==> src/rtl/alu_regfile_pipe.sv <==
`default_nettype none
// +--------------------------------------------------------------------------+
// | alu_regfile_pipe: two-stage ALU / register-file datapath with valid/ready |
// | Revision: 1.0                                                            |
// +--------------------------------------------------------------------------+
module alu_regfile_pipe #(
  parameter  int WIDTH = 8,
  parameter  int NREGS = 8,
  localparam int AW    = $clog2(NREGS)
) (
  input  logic             clk,
  input  logic             rst,
  input  logic             in_valid,
  output logic             in_ready,
  input  logic [2:0]       in_op,
  input  logic [AW-1:0]    in_rs1,
  input  logic [AW-1:0]    in_rs2,
  input  logic [AW-1:0]    in_rd,
  input  logic             in_we,
  input  logic [WIDTH-1:0] in_imm,
  output logic             out_valid,
  input  logic             out_ready,
  output logic [WIDTH-1:0] out_result,
  output logic             out_zero,
  output logic             out_carry,
  output logic [AW-1:0]    out_rd
);

  localparam logic [2:0] c_OP_AND  = 3'b000;
  localparam logic [2:0] c_OP_OR   = 3'b001;
  localparam logic [2:0] c_OP_NAND = 3'b010;
  localparam logic [2:0] c_OP_NOR  = 3'b011;
  localparam logic [2:0] c_OP_XOR  = 3'b100;
  localparam logic [2:0] c_OP_ADD  = 3'b101;
  localparam logic [2:0] c_OP_SUB  = 3'b110;
  localparam logic [2:0] c_OP_LDI  = 3'b111;

  logic [WIDTH-1:0] r_regs [NREGS];

  logic             r_a_valid;
  logic [2:0]       r_a_op;
  logic [AW-1:0]    r_a_rs1;
  logic [AW-1:0]    r_a_rs2;
  logic [AW-1:0]    r_a_rd;
  logic             r_a_we;
  logic [WIDTH-1:0] r_a_imm;

  logic             r_b_valid;
  logic [WIDTH-1:0] r_b_result;
  logic             r_b_zero;
  logic             r_b_carry;
  logic [AW-1:0]    r_b_rd;
  logic             r_b_we;

  logic             w_b_leave;
  logic             w_a_adv;
  logic             w_fwd1;
  logic             w_fwd2;
  logic [WIDTH-1:0] w_opa;
  logic [WIDTH-1:0] w_opb;
  logic [WIDTH:0]   w_alu;
  logic             w_zero;

  assign w_b_leave = r_b_valid && out_ready;
  assign w_a_adv   = r_a_valid && (!r_b_valid || w_b_leave);
  assign in_ready  = !r_a_valid || w_a_adv;

  // The retiring result is written on the same edge the operands are consumed,
  // so bypass it around the register file.
  assign w_fwd1 = w_b_leave && r_b_we && (r_b_rd == r_a_rs1);
  assign w_fwd2 = w_b_leave && r_b_we && (r_b_rd == r_a_rs2);
  assign w_opa  = w_fwd1 ? r_b_result : r_regs[r_a_rs1];
  assign w_opb  = w_fwd2 ? r_b_result : r_regs[r_a_rs2];

  // Bit WIDTH carries the ADD carry-out or the SUB borrow; zero for other ops.
  always_comb begin
    w_alu = '0;
    case (r_a_op)
      c_OP_AND:  w_alu = {1'b0, w_opa & w_opb};
      c_OP_OR:   w_alu = {1'b0, w_opa | w_opb};
      c_OP_NAND: w_alu = {1'b0, ~(w_opa & w_opb)};
      c_OP_NOR:  w_alu = {1'b0, ~(w_opa | w_opb)};
      c_OP_XOR:  w_alu = {1'b0, w_opa ^ w_opb};
      c_OP_ADD:  w_alu = {1'b0, w_opa} + {1'b0, w_opb};
      c_OP_SUB:  w_alu = {1'b0, w_opa} - {1'b0, w_opb};
      c_OP_LDI:  w_alu = {1'b0, r_a_imm};
      default:   w_alu = '0;
    endcase
  end

  assign w_zero = (w_alu[WIDTH-1:0] == '0);

  always_ff @(posedge clk) begin
    if (rst) begin
      r_a_valid <= 1'b0;
      r_a_op    <= '0;
      r_a_rs1   <= '0;
      r_a_rs2   <= '0;
      r_a_rd    <= '0;
      r_a_we    <= 1'b0;
      r_a_imm   <= '0;
    end else if (in_ready) begin
      r_a_valid <= in_valid;
      if (in_valid) begin
        r_a_op  <= in_op;
        r_a_rs1 <= in_rs1;
        r_a_rs2 <= in_rs2;
        r_a_rd  <= in_rd;
        r_a_we  <= in_we;
        r_a_imm <= in_imm;
      end
    end
  end

  always_ff @(posedge clk) begin
    if (rst) begin
      r_b_valid  <= 1'b0;
      r_b_result <= '0;
      r_b_zero   <= 1'b0;
      r_b_carry  <= 1'b0;
      r_b_rd     <= '0;
      r_b_we     <= 1'b0;
    end else if (w_a_adv) begin
      r_b_valid  <= 1'b1;
      r_b_result <= w_alu[WIDTH-1:0];
      r_b_zero   <= w_zero;
      r_b_carry  <= w_alu[WIDTH];
      r_b_rd     <= r_a_rd;
      r_b_we     <= r_a_we;
    end else if (w_b_leave) begin
      r_b_valid  <= 1'b0;
    end
  end

  always_ff @(posedge clk) begin
    if (rst) begin
      for (int i = 0; i < NREGS; i++) begin
        r_regs[i] <= '0;
      end
    end else if (w_b_leave && r_b_we) begin
      r_regs[r_b_rd] <= r_b_result;
    end
  end

  assign out_valid  = r_b_valid;
  assign out_result = r_b_result;
  assign out_zero   = r_b_zero;
  assign out_carry  = r_b_carry;
  assign out_rd     = r_b_rd;

endmodule
`default_nettype wire

==> config.mk <==
export PLATFORM = asap7
export DESIGN_NAME = alu_regfile_pipe
export DESIGN_NICKNAME = d
export VERILOG_FILES = /design/src/rtl/alu_regfile_pipe.sv
export SDC_FILE = /design/constraint.sdc
export NUM_CORES = 1
export LEC_CHECK = 0
export BUFFER_PORTS_ARGS = -buffer_cell BUFx2_ASAP7_75t_R
export CORE_ASPECT_RATIO = 0.8
export CORE_UTILIZATION = 45
export CORNER = TC
export DETAILED_ROUTE_END_ITERATION = 7
export GPL_TIMING_DRIVEN = 1
export HOLD_SLACK_MARGIN = 3.0
export PLACE_DENSITY = 0.74
export SYNTH_ARGS = -nofsm -noshare
export SYNTH_HDL_FRONTEND = slang
export SYNTH_SLANG_ARGS = --single-unit
==> constraint.sdc <==
# times in ps, capacitances in fF
create_clock -name clk -period 660 [get_ports clk]
set_clock_uncertainty 20 [all_clocks]
set_input_delay 0 -clock clk [delete_from_list [all_inputs] [get_ports clk]]
set_output_delay 0 -clock clk [all_outputs]
set_load 2 [all_outputs]
==> results of run 1 <==
## routing by layer
layer,part of all wire,global-route usage,up-vias
M3,0.45,0.189,672
M1,-,-,3261
M4,0.14,0.0358,51
M2,0.40,0.262,4660
M5,0.011,0.0129,6
M6,0.0024,0.00444,0
M7,0,0,-
## kinds of logic after synthesis
group / after synthesis / synth area share
buf+inv: 132 / 0.0762
xor+xnor: 32 / 0.0494
flops: 107 / 0.299
fa+ha+maj: 8 / 0.0114
simple gates: 309 / 0.269
compound gates: 262 / 0.296
## report_power, final
group | switching (uW) | leakage [uW] | internal, uW | total, uW
Sequential | 8.21 | 0.0238 | 197 | 205
Combinational | 89.2 | 0.0800 | 95.6 | 185
Clock | 70.0 | 0.00227 | 41.2 | 111
## synth_stat cells (5+ instances only)
cell,instances,area share
AND2x2,19,0.016
AND3x1,22,0.018
AO21x1,28,0.023
AO22x1,6,0.0075
AO32x1,6,0.0067
AOI21x1,10,0.011
AOI22x1,7,0.0098
BUFx2,62,0.043
BUFx3,6,0.0050
DFFHQNx1,107,0.30
INVx1,62,0.026
MAJx2,6,0.0075
NAND2x1,107,0.090
NOR2x1,12,0.010
OA211x2,85,0.095
OA21x2,30,0.029
OA31x2,5,0.010
OAI21x1,69,0.077
OR2x2,18,0.015
OR3x1,106,0.089
OR4x1,5,0.0049
XNOR2x2,24,0.037
XOR2x2,6,0.0092
## worst max-delay path: stages, from the launching register on
cell and delay [ps]:
DFFHQNx2 80, XNOR2x2 38, AND5x1 48, NAND2x1 14
OA211x2 39, AO21x1 31, AO21x1 31, FAx1 37
BUFx3 28, AND5x1 38, AOI21x1 10, AND5x1 36
OA31x2 32, AO222x2 42, AO32x1 36, AND3x1 20
OA211x2 30, OA21x2 25
## area by class of cell
| type | count | area share |
|---|---|---|
| inverters | 63 | 0.0234 |
| well taps | 100 | 0.0246 |
| clock inverters | 4 | 0.00579 |
| flip-flops and latches | 107 | 0.264 |
| repair buffers | 184 | 0.119 |
| multi-input cells | 611 | 0.552 |
| clock buffers | 12 | 0.0115 |
## repair_timing
action,4_1_cts,5_1_grt
endpoints found under the setup margin,0,1
gates resized for setup,0,1
endpoints found under the hold margin,31,2
setup buffers,0,9
hold buffers,107,2
## registers in the layout, indices dropped and copies added (netlist names), named ones only
| register | flops |
|---|---|
| out_carry | 1 |
| out_rd | 3 |
| out_result | 8 |
| out_valid | 1 |
| out_zero | 1 |
| r_a_imm | 8 |
| r_a_op | 3 |
| r_a_rd | 3 |
| r_a_rs1 | 3 |
| r_a_rs2 | 3 |
| r_a_valid | 1 |
| r_a_we | 1 |
| r_b_we | 1 |
| r_regs | 64 |
## per-stage QoR
stage / util / setup WS, ps / area, sq um / total power (uW)
3_5_place_dp: 0.469 / 20.9 / 108 / 381
2_1_floorplan: - / 12.2 / 105 / 362
6_report: 0.516 / 18.7 / 118 / 501
4_1_cts: 0.512 / 10.4 / 117 / 496
3_3_place_gp: 0.469 / 29.7 / 108 / 380
5_1_grt: 0.516 / 5.41 / 118 / 514
## worst max-delay path by stage
| stage | endpoint | from | depth (start not counted) | slack, ps |
|---|---|---|---|---|
| 6_report | out_carry | out_rd[0] | 17 | 19 |
| 5_1_grt | out_zero | out_rd[0] | 17 | 5 |
| 4_1_cts | out_zero | out_rd[0] | 16 | 10 |
| 3_5_place_dp | out_zero | out_rd[0] | 16 | 21 |
| 3_3_place_gp | out_zero | out_rd[0] | 16 | 30 |
| 2_1_floorplan | out_zero | flip-flop | 19 | 12 |
==> flow_summary_export.csv, run 1 <==
group,metric,value,unit
synth,ys_seq_elements,107,
critical_path,cp.required,708,ps
route,wl_m2,1.01,mm
cells_and_area,fin_cells,1081,
clocking,tritoncts,"built",
timing,layout_min_cycle_time,641,ps
placement,dp_cells,947,
cells_and_area,final.fill_count,1090,
synth,avgSynthCellArea,0.123,sq um
synth,ys.warnings.count,1,
grt,grt_pass1_vias,7414,
critical_path,reg2reg_from,"out_rd[0]",
timing,worst-slew-pin-transition,220,ps
clocking,clockRootBuffer,"BUFx4",
synth,syn_nets,877,
critical_path,reg2reg_depth,17,
cells_and_area,num_antenna_cells,0,
clocking,cts.sink_count,107,
floorplan,fp.dieH,15.6,um
critical_path,cp-end-kind,"flip-flop",
floorplan,fp.dieArea,298,sq um
worst_hold_path,worstHoldPathType,"input port to flip-flop",
grt,grt_pass1_wl,3.89,mm
timing,finalMaxSlewViolations,0,
grt,grt_start_max_net_pins,71,
floorplan,core_area,230,sq um
cells_and_area,seqCellArea,31.2,sq um
synth,syn_area,105,sq um
clocking,cts.clk_slew.worst_paths,32,ps
route,drc_errors,0,
timing,setup-tns-final,0,ps
cells_and_area,area_delta_synth_final,13.3,%
job,maxCapViolCount,0,
synth,yosysSeqAreaShare,0.299,
placement,io_buffers,39,
critical_path,worst_setup_path_start_kind,"flip-flop",
critical_path,cp.arrival,689,ps
route,finalWirelength,2.55,mm
synth,syn_inst,850,
pwr,max-vdd-ir-drop,1600,uV
route,m4WireLength,356,um
timing,timing.fmax,1560,MHz
placement,dp_hpwl,1.87,mm
timing,finalCritPeriodShare,0.972,
timing,worst_slew_margin_rel,0.313,
cells_and_area,mostFrequentLayoutCells,"148 x BUFx2, 107 x NAND2x1, 106 x OR3x1",
clocking,h-tree-depth,3,
clocking,cts.path.max_buffers,2,
route,drt_first_pass_iters,4,
route,drtIter0Drc,214,
route,wire_per_inst,2.36,um
floorplan,ios,40,
timing,setup_viol,0,
critical_path,r2r_setup_slack,19,ps
route,vias,8650,
timing,rsz0062_at_grt,"false",
grt,grt_overflow,0,
route,routed-wl-m3,1.14,mm
timing,hold_violations,0,
run_status,outcome,"finished, final reports clean",
synth,synth_cell_types,42,
worst_hold_path,holdCritStartpoint,"in_rs1[1]",
pwr,leakage,0.106,uW
placement,gp_congestion,0.607,
critical_path,worstPathMaxFanout,6,
critical_path,r2r_end,"out_carry",
pwr,p_per_area,4230,nW/um^2
cells_and_area,nNetsFinal,1003,
synth,async_flop_share,0,
worst_hold_path,holdPathStages,6,
cells_and_area,multiInputGateArea,65.3,sq um
clocking,clock_latency,71,ps
route,detail_route.vias_per_cell,8.00,
timing,hold_slack,5.87,ps
floorplan,die-width,19.0,um
grt,grtUsageTotal,0.103,
cells_and_area,final_common_cell,"BUFx2",
route,antenna_left,0,
floorplan,start_util,0.455,
floorplan,row_count,50,
cells_and_area,drive_above_1_share,0.415,
synth,synth_ff_type,"DFFHQNx1",
clocking,cts_inserted_buffers,9,
critical_path,path_class,"flip-flop to flip-flop",
Power figures use the tool's default switching activity.
==> run 2: changes to the inputs <==
==> constraint.sdc (replaced) <==
# times in ps, capacitances in fF
create_clock -name clk -period 660 [get_ports clk]
set_clock_uncertainty 20 [all_clocks]
set_input_delay 132 -clock clk [delete_from_list [all_inputs] [get_ports clk]]
set_output_delay 132 -clock clk [all_outputs]
set_load 2 [all_outputs]
==> flow_summary_export.csv, run 2 (synthesis results as in run 1) <==
group,metric,value,unit
clocking,cts.path.max_buffers,2,
critical_path,worst_setup_path_start_kind,"flip-flop",
clocking,cts_hold_buf,0,
cells_and_area,num_antenna_cells,0,
grt,grt_pass1_wl,3.65,mm
clocking,h-tree-depth,3,
worst_hold_path,worstHoldPathType,"flip-flop to flip-flop",
cells_and_area,top_register,"r_regs",
timing,timing.fmax,1530,MHz
floorplan,ios,40,
job,maxCapViolCount,0,
grt,grt_overflow,0,
placement,dp_cells,959,
placement,io_buffers,39,
floorplan,fp.dieH,15.6,um
route,drtIter0Drc,273,
route,wire_per_inst,2.44,um
floorplan,core_area,230,sq um
timing,worst_slew_margin_rel,0.261,
cells_and_area,drive_above_1_share,0.344,
timing,layout_min_cycle_time,656,ps
placement,gp_congestion,0.589,
cells_and_area,largest_reg_flops,64,
timing,finalCritPeriodShare,0.993,
cells_and_area,final.fill_count,1174,
worst_hold_path,holdCritStartpoint,"r_regs[3][1]",
clocking,tritoncts,"built",
route,finalWirelength,2.38,mm
cells_and_area,final_common_cell,"NAND2x1",
critical_path,cp-end-kind,"flip-flop",
floorplan,start_util,0.455,
critical_path,path_class,"flip-flop to flip-flop",
pwr,p_sw,167,uW
route,m4WireLength,296,um
route,drt_first_pass_iters,4,
route,wl_m2,1.02,mm
floorplan,die-width,19.0,um
grt,grt_start_max_net_pins,70,
cells_and_area,fin_cells,975,
pwr,seq_power_share,0.397,
grt,grtUsageTotal,0.0964,
cells_and_area,area_delta_synth_final,6.50,%
clocking,cts_inserted_buffers,9,
route,detail_route.vias_per_cell,8.28,
pwr,p_per_area,4640,nW/um^2
clocking,cts.clk_slew.worst_paths,33,ps
cells_and_area,fin_util,0.485,
critical_path,worstPathMaxFanout,30,
critical_path,cp.arrival,688,ps
timing,hold_violations,0,
pwr,max-vdd-ir-drop,1360,uV
pwr,leakage,0.0999,uW
route,antenna_left,0,
run_status,outcome,"finished, final reports clean",
route,routed-wl-m3,1.03,mm
cells_and_area,nNetsFinal,897,
pwr,clkPwrFrac,0.270,
timing,rsz0062_at_grt,"false",
route,drc_errors,0,
timing,setup_viol,0,
pwr,internal-power,350,uW
cells_and_area,mostFrequentLayoutCells,"107 x NAND2x1, 106 x OR3x1, 105 x DFFHQNx1",
route,highest_layer,"M5",
pwr,netSwitchingFraction,0.323,
clocking,cts.sink_count,107,
floorplan,fp.dieArea,298,sq um
critical_path,cp.required,693,ps
timing,worst-slew-pin-transition,237,ps
clocking,clockRootBuffer,"BUFx4",
pwr,combPwrFrac,0.332,
route,vias,8075,
placement,dp_hpwl,1.78,mm
clocking,clock_latency,73,ps
floorplan,row_count,50,
grt,grt_pass1_vias,6904,
timing,finalMaxSlewViolations,0,
==> run 2: power by group through the flow <==
stage | logic [uW] | clock network [uW] | registers [uW]
final | 172 | 140 | 205
after global routing | 178 | 146 | 206
after CTS | 171 | 140 | 205
after detailed placement | 170 | 0 | 214
after global placement | 169 | 0 | 214
after floorplan | 154 | 0 | 209
==> run 2: metal layers <==
metal | track usage | up-vias
M1 | - | 3050
M2 | 0.259 | 4421
M3 | 0.169 | 556
M4 | 0.0281 | 48
M5 | 0.0155 | 0
M6 | 0 | 0
M7 | 0 | -
==> run 2: final timing paths <==
kind	to	slack [ps]	cells past startpoint
worst max register to register	out_zero	4	14
worst min-delay path	r_regs[3][1]	42	2
worst min register to register	r_regs[3][1]	42	2
worst max-delay path	out_zero	4	14
==> run 2: layout make-up <==
cell class	count	area (sq um)	area share
multi-input combinational	611	65.3	0.587
sequential	107	31.2	0.281
timing repair buffer	78	6.37	0.0572
tap	100	2.92	0.0262
inverter	63	2.77	0.0249
clock buffer	12	2.00	0.0179
clock inverter	4	0.671	0.00603
==> run 2: worst max-delay path: stages (launching register included) <==
cell and delay [ps]:
DFFHQNx2 103, BUFx6f 45, INVx1 43, AOI21x1 20, AO22x1 34, OA31x2 27
OR5x1 58, OA33x2 48, XNOR2x1 36, OR2x2 33, AND2x2 23, AND4x1 19
OR4x1 41, OR5x1 51, AOI21x1 14
==> run 2: repair_timing <==
action,in CTS,in global routing
gates resized for setup,0,1
setup buffers,0,0
endpoints found under the setup margin,0,1
==> run 2: through the flow <==
step	hold slack (ps)	TNS (ps)	instance area [sq um]	setup slack (ps)	total power [uW]
finish	42.2	0	111	4.37	517
global route	43.5	0	111	1.71	530
CTS	42.5	0	111	19.5	516
detailed placement	42.7	-3.03	109	-3.03	384
global placement	42.6	0	109	0.953	383
floorplan	41.3	0	105	12.2	362
==> run 3: changes to the inputs <==
--- a/config.mk
+++ b/config.mk
@@ -6,7 +6,6 @@
 export NUM_CORES = 1
 export LEC_CHECK = 0
 export BUFFER_PORTS_ARGS = -buffer_cell BUFx2_ASAP7_75t_R
-export CORE_ASPECT_RATIO = 0.8
 export CORE_UTILIZATION = 45
 export CORNER = TC
 export DETAILED_ROUTE_END_ITERATION = 7
==> flow_summary_export.csv, run 3 (synthesis results as in run 1) <==
group,metric,value,unit
timing,finalMaxSlewViolations,0,
clocking,cts_inserted_buffers,9,
clocking,h-tree-depth,3,
clocking,cts.sink_count,107,
route,wire_per_inst,2.31,um
timing,setup-tns-final,0,ps
clocking,cts-resized-gates,0,
route,m4WireLength,224,um
timing,rsz0062_at_grt,"false",
clocking,cts.path.max_buffers,2,
timing,layout_min_cycle_time,633,ps
floorplan,start_util,0.456,
floorplan,fp.dieArea,297,sq um
pwr,power,501,uW
route,routed-wl-m3,1.13,mm
cells_and_area,num_antenna_cells,0,
route,drt_first_pass_iters,4,
grt,grtUsageTotal,0.0934,
critical_path,max_stage_delay,93,ps
route,drtIter0Drc,209,
route,wl_m2,902,um
cells_and_area,drive_above_1_share,0.346,
critical_path,path_class,"flip-flop to flip-flop",
pwr,clkPwrFrac,0.245,
route,finalWirelength,2.29,mm
route,vias,7790,
placement,pre_cts_ws,8.87,ps
critical_path,crit_chain,"NOR2x1 -> OA211x2 -> AO21x1 -> OAI21x1 -> AO21x1 -> XNOR2x2 -> FAx1 -> INVx1 -> FAx1 -> INVx1 -> AND3x1 -> OA21x2 -> AO221x1 -> AND4x1 -> OR4x1 -> OR5x1 -> AOI21x1",
grt,grt_start_max_net_pins,68,
clocking,cts.clk_slew.worst_paths,37,ps
cells_and_area,final_common_cell,"NAND2x1",
floorplan,ios,40,
timing,setup_ws,26.8,ps
cells_and_area,fin_cells,991,
pwr,max-vdd-ir-drop,1760,uV
critical_path,cp.arrival,668,ps
clocking,cts_setup_buffers,0,
timing,worst-slew-pin-transition,185,ps
route,antenna_left,0,
floorplan,core_area,229,sq um
timing,finalCritPeriodShare,0.959,
pwr,combPwrFrac,0.347,
route,detail_route.vias_per_cell,7.86,
clocking,clockRootBuffer,"BUFx4",
critical_path,cp-end-kind,"flip-flop",
placement,dp_cells,975,
route,drc_errors,0,
cells_and_area,area_delta_synth_final,6.82,%
clocking,cts_hold_buf,0,
grt,grt_pass1_wl,3.63,mm
grt,grt_overflow,0,
cells_and_area,top_register,"r_regs",
pwr,internal-power,333,uW
critical_path,worstPathMaxFanout,9,
floorplan,fp.dieH,17.2,um
timing,setup_viol,0,
floorplan,row_count,56,
pwr,p_per_area,4490,nW/um^2
run_status,outcome,"finished, final reports clean",
timing,hold_violations,0,
placement,io_buffers,39,
pwr,netSwitchingFraction,0.337,
cells_and_area,mostFrequentLayoutCells,"107 x NAND2x1, 106 x OR3x1, 106 x DFFHQNx1",
placement,dp_hpwl,1.75,mm
critical_path,worst_setup_path_start_kind,"flip-flop",
pwr,seq_power_share,0.408,
job,maxCapViolCount,0,
clocking,tritoncts,"built",
timing,worst_slew_margin_rel,0.421,
placement,gp_congestion,0.586,
cells_and_area,nNetsFinal,901,
critical_path,cp_slowest_cell,"DFFHQNx1",
pwr,p_sw,169,uW
clocking,clock_latency,71,ps
cells_and_area,largest_reg_flops,64,
timing,timing.fmax,1580,MHz
pwr,leakage,0.0996,uW
worst_hold_path,worstHoldPathType,"flip-flop to flip-flop",
floorplan,die-width,17.2,um
critical_path,cp.required,695,ps
grt,grt_pass1_vias,6975,
run 3: cell count changes in the layout (fill, tap and decap cells not counted), sizes merged:
cell,before,now
BUF,90,92
INV,66,68
run 3: power by group through the flow:
stage / combinational [uW] / clock (uW) / sequential [uW]
final: 174 / 123 / 205
after global routing: 181 / 128 / 205
after CTS: 173 / 123 / 205
after detailed placement: 173 / 0 / 213
after global placement: 172 / 0 / 213
after floorplan: 154 / 0 / 209
run 3: worst max-delay path: cells and delay by family, from the launching register on:
kind	cells	cell delay, ps
AOI/OAI and AO/OA	7	189
adders and majority gates	2	69
xor gates and xnor gates	1	38
DFF	1	93
and+or+nand+nor	5	166
buffers and inverters	2	39
run 3: layer usage:
layer / vias up / global-route usage / share of wire
M1: 3057 / - / -
M2: 4259 / 0.232 / 0.39
M3: 436 / 0.187 / 0.49
M4: 38 / 0.0195 / 0.098
M5: 0 / 0.0143 / 0.014
M6: 0 / 0 / 0
M7: - / 0 / 0
run 3: area by class of cell:
class / instances / area (sq um)
clock buffers: 10 / 1.36
clock inverters: 6 / 0.962
fillers: 1176 / 118
inverters: 63 / 2.77
multi-input cells: 611 / 65.3
flip-flops and latches: 107 / 31.2
well taps: 112 / 3.27
repair buffers: 82 / 6.72
run 3: final timing paths:
check	to	slack (ps)	startpoint	cells past startpoint
setup / recovery	out_zero	27	flip-flop	17
hold / removal	r_regs[7][4]	41	r_regs[7][4]	2
setup reg to reg	out_zero	27	flip-flop	17
hold reg to reg	r_regs[7][4]	41	r_regs[7][4]	2
run 3: per-stage QoR:
stage                     hold WS, ps  area, sq um   util
after global placement           42.4          109  0.476
after CTS                        42.0          112  0.487
after global routing             43.1          112  0.487
after detailed placement         42.8          109  0.476
after floorplan                  41.3          105      -
final                            41.5          112  0.487
